`config.mk`:
```
export PLATFORM = ihp-sg13g2
export DESIGN_NAME = count_seq_decoder
export DESIGN_NICKNAME = d
export VERILOG_FILES = /design/src/rtl/count_seq_decoder.sv
export SDC_FILE = /design/constraint.sdc
export NUM_CORES = 1
export LEC_CHECK = 0
export BUFFER_PORTS_ARGS = -buffer_cell sg13g2_buf_4
export CAP_MARGIN = 20
export CORE_AREA = 24 24 141 144
export CTS_CLUSTER_SIZE = 5
export DETAILED_ROUTE_END_ITERATION = 16
export DIE_AREA = 0 0 165 168
export GPL_ROUTABILITY_DRIVEN = 0
export PLACE_DENSITY_LB_ADDON = 0.05
export SLEW_MARGIN = 20
export SYNTH_ARGS = -nofsm -noshare
export SYNTH_HDL_FRONTEND = slang
export SYNTH_SLANG_ARGS = --single-unit
```
`constraint.sdc`:
```
create_clock -name clk -period 1.53 [get_ports clk]
set_input_delay 0 -clock clk [delete_from_list [all_inputs] [get_ports clk]]
set_output_delay 0 -clock clk [all_outputs]
set_load 0.01 [all_outputs]
```
`src/rtl/count_seq_decoder.sv`:
```
// count_seq_decoder
// Passive monitor on a 3-bit counter bus. It tracks the previously sampled
// value and classifies each new sample as the operation that most likely
// produced the transition: INC, ROT, SET, CLR or ERR (illegal).
// It also keeps saturating per-operation event counts and a registered
// error flag derived from the error count.
module count_seq_decoder #(
    parameter int CNT_W      = 8,
    parameter int ERR_THRESH = 1
) (
    input  logic             clk,
    input  logic             reset,
    input  logic [2:0]       count_in,
    input  logic             sample_en,
    input  logic             src_reset,
    input  logic             clear,
    output logic             op_valid,
    output logic [2:0]       op,
    output logic [CNT_W-1:0] inc_cnt,
    output logic [CNT_W-1:0] rot_cnt,
    output logic [CNT_W-1:0] set_cnt,
    output logic [CNT_W-1:0] clr_cnt,
    output logic [CNT_W-1:0] err_cnt,
    output logic             err_flag
);

    // Operation codes presented on op
    localparam logic [2:0] OP_INC = 3'd0;
    localparam logic [2:0] OP_ROT = 3'd1;
    localparam logic [2:0] OP_SET = 3'd2;
    localparam logic [2:0] OP_CLR = 3'd3;
    localparam logic [2:0] OP_ERR = 3'd4;

    localparam logic [CNT_W-1:0] CNT_ZERO = {CNT_W{1'b0}};
    localparam logic [CNT_W-1:0] CNT_MAX  = {CNT_W{1'b1}};
    localparam logic [CNT_W-1:0] CNT_ONE  = CNT_W'(1);
    localparam logic [CNT_W-1:0] THRESH   = CNT_W'(ERR_THRESH);

    // EMPTY: no previous sample held; TRACK: prev_r is valid history
    typedef enum logic [0:0] {
        ST_EMPTY = 1'b0,
        ST_TRACK = 1'b1
    } state_t;

    state_t           state_r;
    state_t           state_s;
    logic [2:0]       prev_r;
    logic [2:0]       prev_s;
    logic             op_valid_s;
    logic [2:0]       op_s;
    logic [2:0]       decode_s;
    logic [CNT_W-1:0] inc_cnt_s;
    logic [CNT_W-1:0] rot_cnt_s;
    logic [CNT_W-1:0] set_cnt_s;
    logic [CNT_W-1:0] clr_cnt_s;
    logic [CNT_W-1:0] err_cnt_s;
    logic             err_flag_s;

    // Classify a transition p -> n. Order matters: earlier rules win, which
    // resolves the ambiguous cases (e.g. 111->000 is INC, 000->000 is ROT).
    // A source reset forces CLR even when the observed value is nonzero.
    function automatic logic [2:0] classify(
        input logic [2:0] p,
        input logic [2:0] n,
        input logic       src_rst
    );
        logic [2:0] res;
        if (src_rst) begin
            res = OP_CLR;
        end else if (n == (p + 3'd1)) begin
            res = OP_INC;
        end else if (n == {p[1:0], p[2]}) begin
            res = OP_ROT;
        end else if (n == 3'b111) begin
            res = OP_SET;
        end else if (n == 3'b000) begin
            res = OP_CLR;
        end else begin
            res = OP_ERR;
        end
        return res;
    endfunction

    // Saturating increment: counters stick at all-ones instead of wrapping
    function automatic logic [CNT_W-1:0] sat_inc(input logic [CNT_W-1:0] v);
        logic [CNT_W-1:0] res;
        if (v == CNT_MAX) begin
            res = v;
        end else begin
            res = v + CNT_ONE;
        end
        return res;
    endfunction

    // Decode of the current sample against the held history
    assign decode_s = classify(prev_r, count_in, src_reset);

    // Next-state, history, decode and counter update logic
    always_comb begin
        state_s    = state_r;
        prev_s     = prev_r;
        op_valid_s = 1'b0;
        op_s       = op;
        inc_cnt_s  = inc_cnt;
        rot_cnt_s  = rot_cnt;
        set_cnt_s  = set_cnt;
        clr_cnt_s  = clr_cnt;
        err_cnt_s  = err_cnt;

        if (clear) begin
            // Clear beats sampling: drop history and all statistics
            state_s   = ST_EMPTY;
            prev_s    = 3'b000;
            inc_cnt_s = CNT_ZERO;
            rot_cnt_s = CNT_ZERO;
            set_cnt_s = CNT_ZERO;
            clr_cnt_s = CNT_ZERO;
            err_cnt_s = CNT_ZERO;
        end else if (sample_en) begin
            case (state_r)
                ST_EMPTY: begin
                    // First sample only seeds history, even under src_reset
                    prev_s  = count_in;
                    state_s = ST_TRACK;
                end
                ST_TRACK: begin
                    op_s       = decode_s;
                    op_valid_s = 1'b1;
                    prev_s     = count_in;
                    case (decode_s)
                        OP_INC:  inc_cnt_s = sat_inc(inc_cnt);
                        OP_ROT:  rot_cnt_s = sat_inc(rot_cnt);
                        OP_SET:  set_cnt_s = sat_inc(set_cnt);
                        OP_CLR:  clr_cnt_s = sat_inc(clr_cnt);
                        OP_ERR:  err_cnt_s = sat_inc(err_cnt);
                        default: err_cnt_s = sat_inc(err_cnt);
                    endcase
                end
                default: begin
                    state_s = ST_EMPTY;
                    prev_s  = 3'b000;
                end
            endcase
        end else begin
            // Idle cycle: history, op and counters hold
            state_s = state_r;
        end

        // Flag follows the post-update count so it rises with err_cnt
        err_flag_s = (err_cnt_s >= THRESH);
    end

    // State, history and all registered outputs
    always_ff @(posedge clk or posedge reset) begin
        if (reset) begin
            state_r  <= ST_EMPTY;
            prev_r   <= 3'b000;
            op_valid <= 1'b0;
            op       <= 3'b000;
            inc_cnt  <= CNT_ZERO;
            rot_cnt  <= CNT_ZERO;
            set_cnt  <= CNT_ZERO;
            clr_cnt  <= CNT_ZERO;
            err_cnt  <= CNT_ZERO;
            err_flag <= 1'b0;
        end else begin
            state_r  <= state_s;
            prev_r   <= prev_s;
            op_valid <= op_valid_s;
            op       <= op_s;
            inc_cnt  <= inc_cnt_s;
            rot_cnt  <= rot_cnt_s;
            set_cnt  <= set_cnt_s;
            clr_cnt  <= clr_cnt_s;
            err_cnt  <= err_cnt_s;
            err_flag <= err_flag_s;
        end
    end

endmodule

```
==> flow_summary.toml, run 1 <==
[clock_tree]
htree_levels = 3
postCtsHoldBufs = 0
numCtsBuffers = 9
clock_sinks = 49
clockBufferDepth = 2
cts_tree = "done"
cts-root-buf = "buf_4"
insertion_delay_ns = 0.24
clk_pin_slew_ns = 0.05

[sta]
period_share_pct = 94.7
clock_skew_ns = 0.00675
slew_headroom_pct = 89.2
fmax_mhz = 690
drv_fanout = 0
fin_ws_ns = 0.0805
holdWs_ns = 0.0186
grt_setup_unrepaired = "yes"
setup_viol = 0
fin_crit_ns = 1.45
slew_viol_final = 0
worst_slew_pin_slew_ns = 0.270
finalHoldViolations = 0

[worst_setup_path]
endpoint_kind = "register"
cp_num_buf_inv = 4
crit_chain = "buf_8 > inv_8 > buf_1 > a21oi_1 > a22oi_1 > nand2_2 > buf_1 > nor3_1 > nand3_1 > a21oi_1"
crit_fanout = 6
worst_ep_required_time_ns = 1.65
crit_slowest_cell = "dfrbpq_2"
cpPeakStageDelay_ns = 0.22
path_class = "register to register"
critPathTopFamily = "simple AND/OR/NAND/NOR gates"
crit_path_start_kind = "register"
arrival_ns = 1.57

[yosys]
ys_seq_elements = 49
avgSynthCellArea_um2 = 16.0
synth_comb_area_leader = "simple AND/OR/NAND/NOR gates"
syn_inst = 331
syn_nets = 339
syn_area_um2 = 5300
synth_xor_area_share_pct = 3.01
ys_seq_area_share_pct = 45.3
synthSimpleGateAreaFrac_pct = 28.3
synth_mux_area_share_pct = 2.09
yosys.cell_types.count = 34
synth-warning-count = 1
synth_compound_area_share_pct = 13.7

[final_layout]
regArea_um2 = 2410
final_cells = 449
multi_input_area_um2 = 2520
area.growth.synth_to_final_pct = 22.8
antenna_cells = 0
drive_gt1_share_pct = 20.5
fin_nets = 452
final_cell_area_um2 = 6510
fill_cells = 837

[run_status]
status = "completed"

[placement]
dpl.hpwl_mm = 8.44
portBuffers = 52
place_inst = 418
place_area_um2 = 6160
pre_cts_slack_ns = 0.0104

[drt]
vias_per_cell = 6.09
ant_nets = 0
drc_errors = 0
drt_iter0_markers = 116
wl_mm = 10.9
vias = 2735
avgRoutedWirePerCell_um = 24.3
drt_pass1_iterations = 4

[global_routing]
grt_pass1_vias = 2750
antenna_found_initial = 0
grt_max_degree = 9
gr-total-overflow = 0
grt_pass1_wl_mm = 17.6
grt_use_total_pct = 5.48

[floorplan]
io_pins = 53
dieWidth_um = 165
dieHeight_um = 168
dieArea_um2 = 27700
nWellTaps = 0
design.core.area_um2 = 13700
rows = 31
start_util_pct = 38.8

[power_and_ir_drop]
pwr_density_cell_nw_per_um2 = 387
ir_drop_uv = 5570
power_leakage_nw = 476

[flow_run]
maxCapViolCount = 0

[hold_path]
hold_path_class = "input pin to register"
==> per-stage QoR <==
stage / util, % / TNS (ns) / total power [mW]
after global placement: 45.1 / 0 / 1.99
final: 47.6 / 0 / 2.52
after detailed placement: 45.1 / 0 / 1.99
after global routing: 47.6 / -0.173 / 2.61
after floorplan: - / 0 / 1.92
after CTS: 46.3 / 0 / 2.53
==> timing repair <==
action / 4_1_cts / 5_1_grt
endpoints found under the hold margin: 0 / 0
setup endpoints to repair: 7 / 32
setup buffers: 0 / 15
resized for setup: 1 / 16
cloned: 0 / 0
pin swaps: 0 / 13
==> flip-flops by register name (all words and copies together), names as in the netlist <==
register,count
clr_cnt,8
state_r,1
set_cnt,8
op_valid,1
err_flag,1
prev_r,3
inc_cnt,8
rot_cnt,8
err_cnt,8
op,3
==> final timing paths <==
check	from	to	slack, ns	cells after the start
worst min register to register	state_r	state_r	0.32	2
max in group asynchronous	reset	rot_cnt[2]	0.94	4
worst max register to register	prev_r[2]	rot_cnt[1]	0.08	10
min in group asynchronous	reset	clr_cnt[7]	0.13	2
worst max-delay path	prev_r[2]	rot_cnt[1]	0.08	10
worst min-delay path	clear	err_cnt[1]	0.02	3
==> routing by layer <==
metal / global-route usage, % / vias up / routed length (um)
Metal5: 0 / - / 0
Metal3: 8.34 / 42 / 4820
Metal4: 0.0321 / 0 / 208
Metal1: - / 1443 / -
Metal2: 14.1 / 1250 / 5880
==> worst min-delay path: cells and delay by family <==
kind / cells / cell delay, ns
buffers and inverters: 1 / 0.09
AOI/OAI and AO/OA: 1 / 0.05
and+or+nand+nor: 1 / 0.08
==> cell families (layout without fill, tap and decap cells) <==
group / Yosys count / after routing
AO/OA/AOI/OAI: 71 / 71
AND/OR/NAND/NOR: 157 / 157
multiplexers: 6 / 6
buffers and inverters: 37 / 155
flip-flops: 49 / 49
XOR/XNOR: 11 / 11
==> final cells by class <==
class                           instances  area share, %
Multi-Input combinational cell        245           38.7
Timing Repair Buffer                  118           19.8
Inverter                               21           1.95
Clock buffer                            9           2.01
Clock inverter                          7          0.585
Sequential cell                        49           37.0
==> power breakdown <==
group / internal (mW) / total, mW / switching (mW)
Sequential: 1.76 / 1.78 / 0.0167
Combinational: 0.0902 / 0.202 / 0.112
Clock: 0.231 / 0.538 / 0.307
Total: 2.08 / 2.52 / 0.436
==> placed cells by master (no fill, tap or decap), drive strengths merged <==
master | netlist | final
and4 | 6 | 6
nor3 | 13 | 13
dfrbpq | 49 | 49
xnor2 | 9 | 9
and3 | 11 | 11
buf | 16 | 127
o21ai | 12 | 12
or3 | 6 | 6
nor2b | 9 | 9
xor2 | 2 | 2
and2 | 13 | 13
inv | 21 | 28
nand3 | 28 | 28
nand4 | 16 | 16
a221oi | 1 | 1
a21oi | 38 | 38
nor2 | 30 | 30
a21o | 14 | 14
nand2 | 15 | 15
nand2b | 5 | 5
or2 | 1 | 1
a22oi | 6 | 6
mux2 | 6 | 6
nor4 | 4 | 4
==> cells in the mapped netlist <==
master / number / area share, %
dfrbpq_1: 49 / 45
a21oi_1: 35 / 6.0
nor2_1: 30 / 4.1
nand3_1: 28 / 4.8
inv_1: 21 / 2.2
nand4_1: 16 / 3.3
a21o_1: 14 / 3.4
nand2_1: 14 / 1.9
and2_1: 13 / 2.2
nor3_1: 12 / 2.1
o21ai_1: 12 / 2.1
and3_1: 11 / 2.6
xnor2_1: 9 / 2.5
nor2b_1: 8 / 1.4
buf_1: 7 / 0.96
a22oi_1: 6 / 1.2
and4_1: 6 / 1.6
or3_1: 6 / 1.4
mux2_1: 5 / 1.7
nand2b_1: 5 / 0.86
a21oi_2: 3 / 0.82
buf_16: 3 / 2.6
buf_8: 3 / 1.3
nor4_1: 3 / 0.62
buf_2: 2 / 0.34
xor2_1: 2 / 0.55
a221oi_1: 1 / 0.27
buf_4: 1 / 0.27
mux2_2: 1 / 0.38
nand2_2: 1 / 0.21
nor2b_2: 1 / 0.24
nor3_2: 1 / 0.31
nor4_2: 1 / 0.41
or2_1: 1 / 0.17
No activity file was read; power rests on OpenSTA's default activity.
==> run 2, diff against run 1 <==
--- a/config.mk
+++ b/config.mk
@@ -7,12 +7,15 @@
 export LEC_CHECK = 0
 export BUFFER_PORTS_ARGS = -buffer_cell sg13g2_buf_4
 export CAP_MARGIN = 20
-export CORE_AREA = 24 24 141 144
+export CELL_PAD_IN_SITES_DETAIL_PLACEMENT = 1
+export CELL_PAD_IN_SITES_GLOBAL_PLACEMENT = 1
+export CORE_AREA = 24 24 139 142
 export CTS_CLUSTER_SIZE = 5
 export DETAILED_ROUTE_END_ITERATION = 16
-export DIE_AREA = 0 0 165 168
+export DIE_AREA = 0 0 163 166
 export GPL_ROUTABILITY_DRIVEN = 0
 export PLACE_DENSITY_LB_ADDON = 0.05
+export SKIP_CTS_REPAIR_TIMING = 1
 export SLEW_MARGIN = 20
 export SYNTH_ARGS = -nofsm -noshare
 export SYNTH_HDL_FRONTEND = slang
==> run 2 against run 1 <==
Net effect: via count decreased by 2.5%; utilization grew 2.0 points; wire length grew 6.1%; total power decreased by 0.37%; final cell count fell by 2.7%; first-iteration DRC count rose by 54%; global-route usage is 0.38 points higher; clock power down 0.9%; sequential cell count unchanged; largest cell class unchanged; highest routed layer unchanged.
==> flow_summary.toml, run 2 (same netlist as run 1, synthesis figures left out) <==
[final_layout]
final_cells = 437
fin_nets = 440
final_cell_area_um2 = 6450
drive_gt1_share_pct = 20.4
final_common_cell = "buf_4"
fin_util_pct = 49.6
antenna_cells = 0
area.growth.synth_to_final_pct = 21.7
final_cell_mix = "63 x buf_4, 46 x dfrbpq_1, 41 x buf_1"

[sta]
setup_viol = 0
fin_crit_ns = 1.47
setup_tns_ns = 0
slew_viol_final = 0
worst_slew_pin_slew_ns = 0.269
fin_ws_ns = 0.0620
clock_skew_ns = 0.00784
fmax_mhz = 681
drv_fanout = 0
period_share_pct = 96.0
slew_headroom_pct = 89.3
finalHoldViolations = 0
grt_setup_unrepaired = "yes"
holdWs_ns = 0.0145

[power_and_ir_drop]
internal_power_mw = 2.08
pwr-share-seq_pct = 70.8
netSwitchingPower_uw = 429
finalPower_mw = 2.51
swShare_pct = 17.1
p_clk_share_pct = 21.3
ir_drop_uv = 3770
power_leakage_nw = 404
pwr_density_cell_nw_per_um2 = 388
combPwrFrac_pct = 7.9

[floorplan]
nWellTaps = 0
dieWidth_um = 163
rows = 30
io_pins = 53
dieHeight_um = 166
start_util_pct = 40.8
dieArea_um2 = 27100
design.core.area_um2 = 13000

[worst_setup_path]
path_class = "register to register"
timing.rr.start = "prev_r[2]"
r2r_setup_slack_ns = 0.06
crit_slowest_cell = "dfrbpq_2"
endpoint_kind = "register"
crit_chain = "buf_8 > and2_1 > o21ai_1 > nand4_1 > a21oi_2 > buf_2 > nand4_1 > nand3_1 > nand4_1"
critPathLaunch = "prev_r[2]"
crit_fanout = 7
cpPeakStageDelay_ns = 0.21
worst_ep_required_time_ns = 1.63
worst_path_most_repeated_cell = "nand4_1"
crit_path_start_kind = "register"
rr_endpoint = "err_flag"
arrival_ns = 1.57
worstRegToRegCells = 9
setup.worst_path.end = "err_flag"

[drt]
drt_pass1_iterations = 4
vias_per_cell = 6.10
drt_iter0_markers = 179
ant_nets = 0
drc_errors = 0
wl_mm = 11.6
wl_metal3_mm = 4.73
wl_metal4_um = 226
metal2_length_mm = 6.61
avgRoutedWirePerCell_um = 26.5
vias = 2667

[clock_tree]
clock_sinks = 49
cts_tree = "done"
numCtsBuffers = 9
htree_levels = 3
clk_pin_slew_ns = 0.05
cts-root-buf = "buf_4"
clockBufferDepth = 2
insertion_delay_ns = 0.24

[run_status]
status = "completed"

[placement]
pre_cts_slack_ns = 0.0115
place_inst = 411
portBuffers = 52
dpl.hpwl_mm = 9.08
place_area_um2 = 6110

[global_routing]
grt_use_total_pct = 5.86
antenna_found_initial = 0
grt_pass1_wl_mm = 18.6
grt_pass1_vias = 2807
grt_max_degree = 9
gr-total-overflow = 0

[hold_path]
hold_path_class = "input pin to register"

[flow_run]
maxCapViolCount = 0
==> run 2: changes by cell type in the layout (fill, tap and decap cells not counted) <==
| cell | before | now |
|---|---|---|
| buf_1 | 51 | 41 |
| and2_1 | 12 | 13 |
| buf_2 | 13 | 7 |
| and2_2 | 1 | 0 |
| nor2_1 | 30 | 29 |
| nor2_2 | 0 | 1 |
| buf_4 | 61 | 63 |
| buf_8 | 2 | 3 |
| dlygate4sd3_1 | 0 | 1 |
==> run 2: power by group through the flow <==
stage	combinational (mW)	clock, mW	sequential (mW)
floorplan	0.119	0	1.80
global placement	0.186	0	1.80
detailed placement	0.188	0	1.80
CTS	0.190	0.560	1.77
global route	0.223	0.606	1.77
finish	0.198	0.533	1.77
==> run 2: cell type report <==
| cell class | instances | area, um2 |
|---|---|---|
| multi-input cells | 245 | 2520 |
| inverters | 21 | 127 |
| fillers | 904 | 6560 |
| flip-flops and latches | 49 | 2410 |
| repair buffers | 106 | 1230 |
| clock inverters | 7 | 38.1 |
| clock buffers | 9 | 131 |
==> run 2: worst max-delay path: cells and delay by family (launching register included) <==
kind / cells / cell delay (ns)
DFF: 1 / 0.21
and+or+nand+nor: 5 / 0.59
buffers and inverters: 2 / 0.23
AOI/OAI and AO/OA: 2 / 0.30
==> run 2: how the worst min path moves through the flow <==
stage / from / to / slack [ns] / depth (start not counted)
after detailed placement: count_in[0] / prev_r[0] / 0.21 / 3
after CTS: count_in[0] / prev_r[0] / -0.04 / 3
after global placement: count_in[0] / prev_r[0] / 0.23 / 3
after floorplan: sample_en / prev_r[0] / 0.11 / 2
final: clear / op_valid / 0.01 / 2
after global routing: clear / op_valid / 0.02 / 2
==> run 2: metal layers <==
metal | GRT usage (%) | part of all wire [%]
Metal2 | 15.6 | 57
Metal3 | 8.56 | 41
Metal4 | 0 | 2.0
Metal5 | 0 | 0
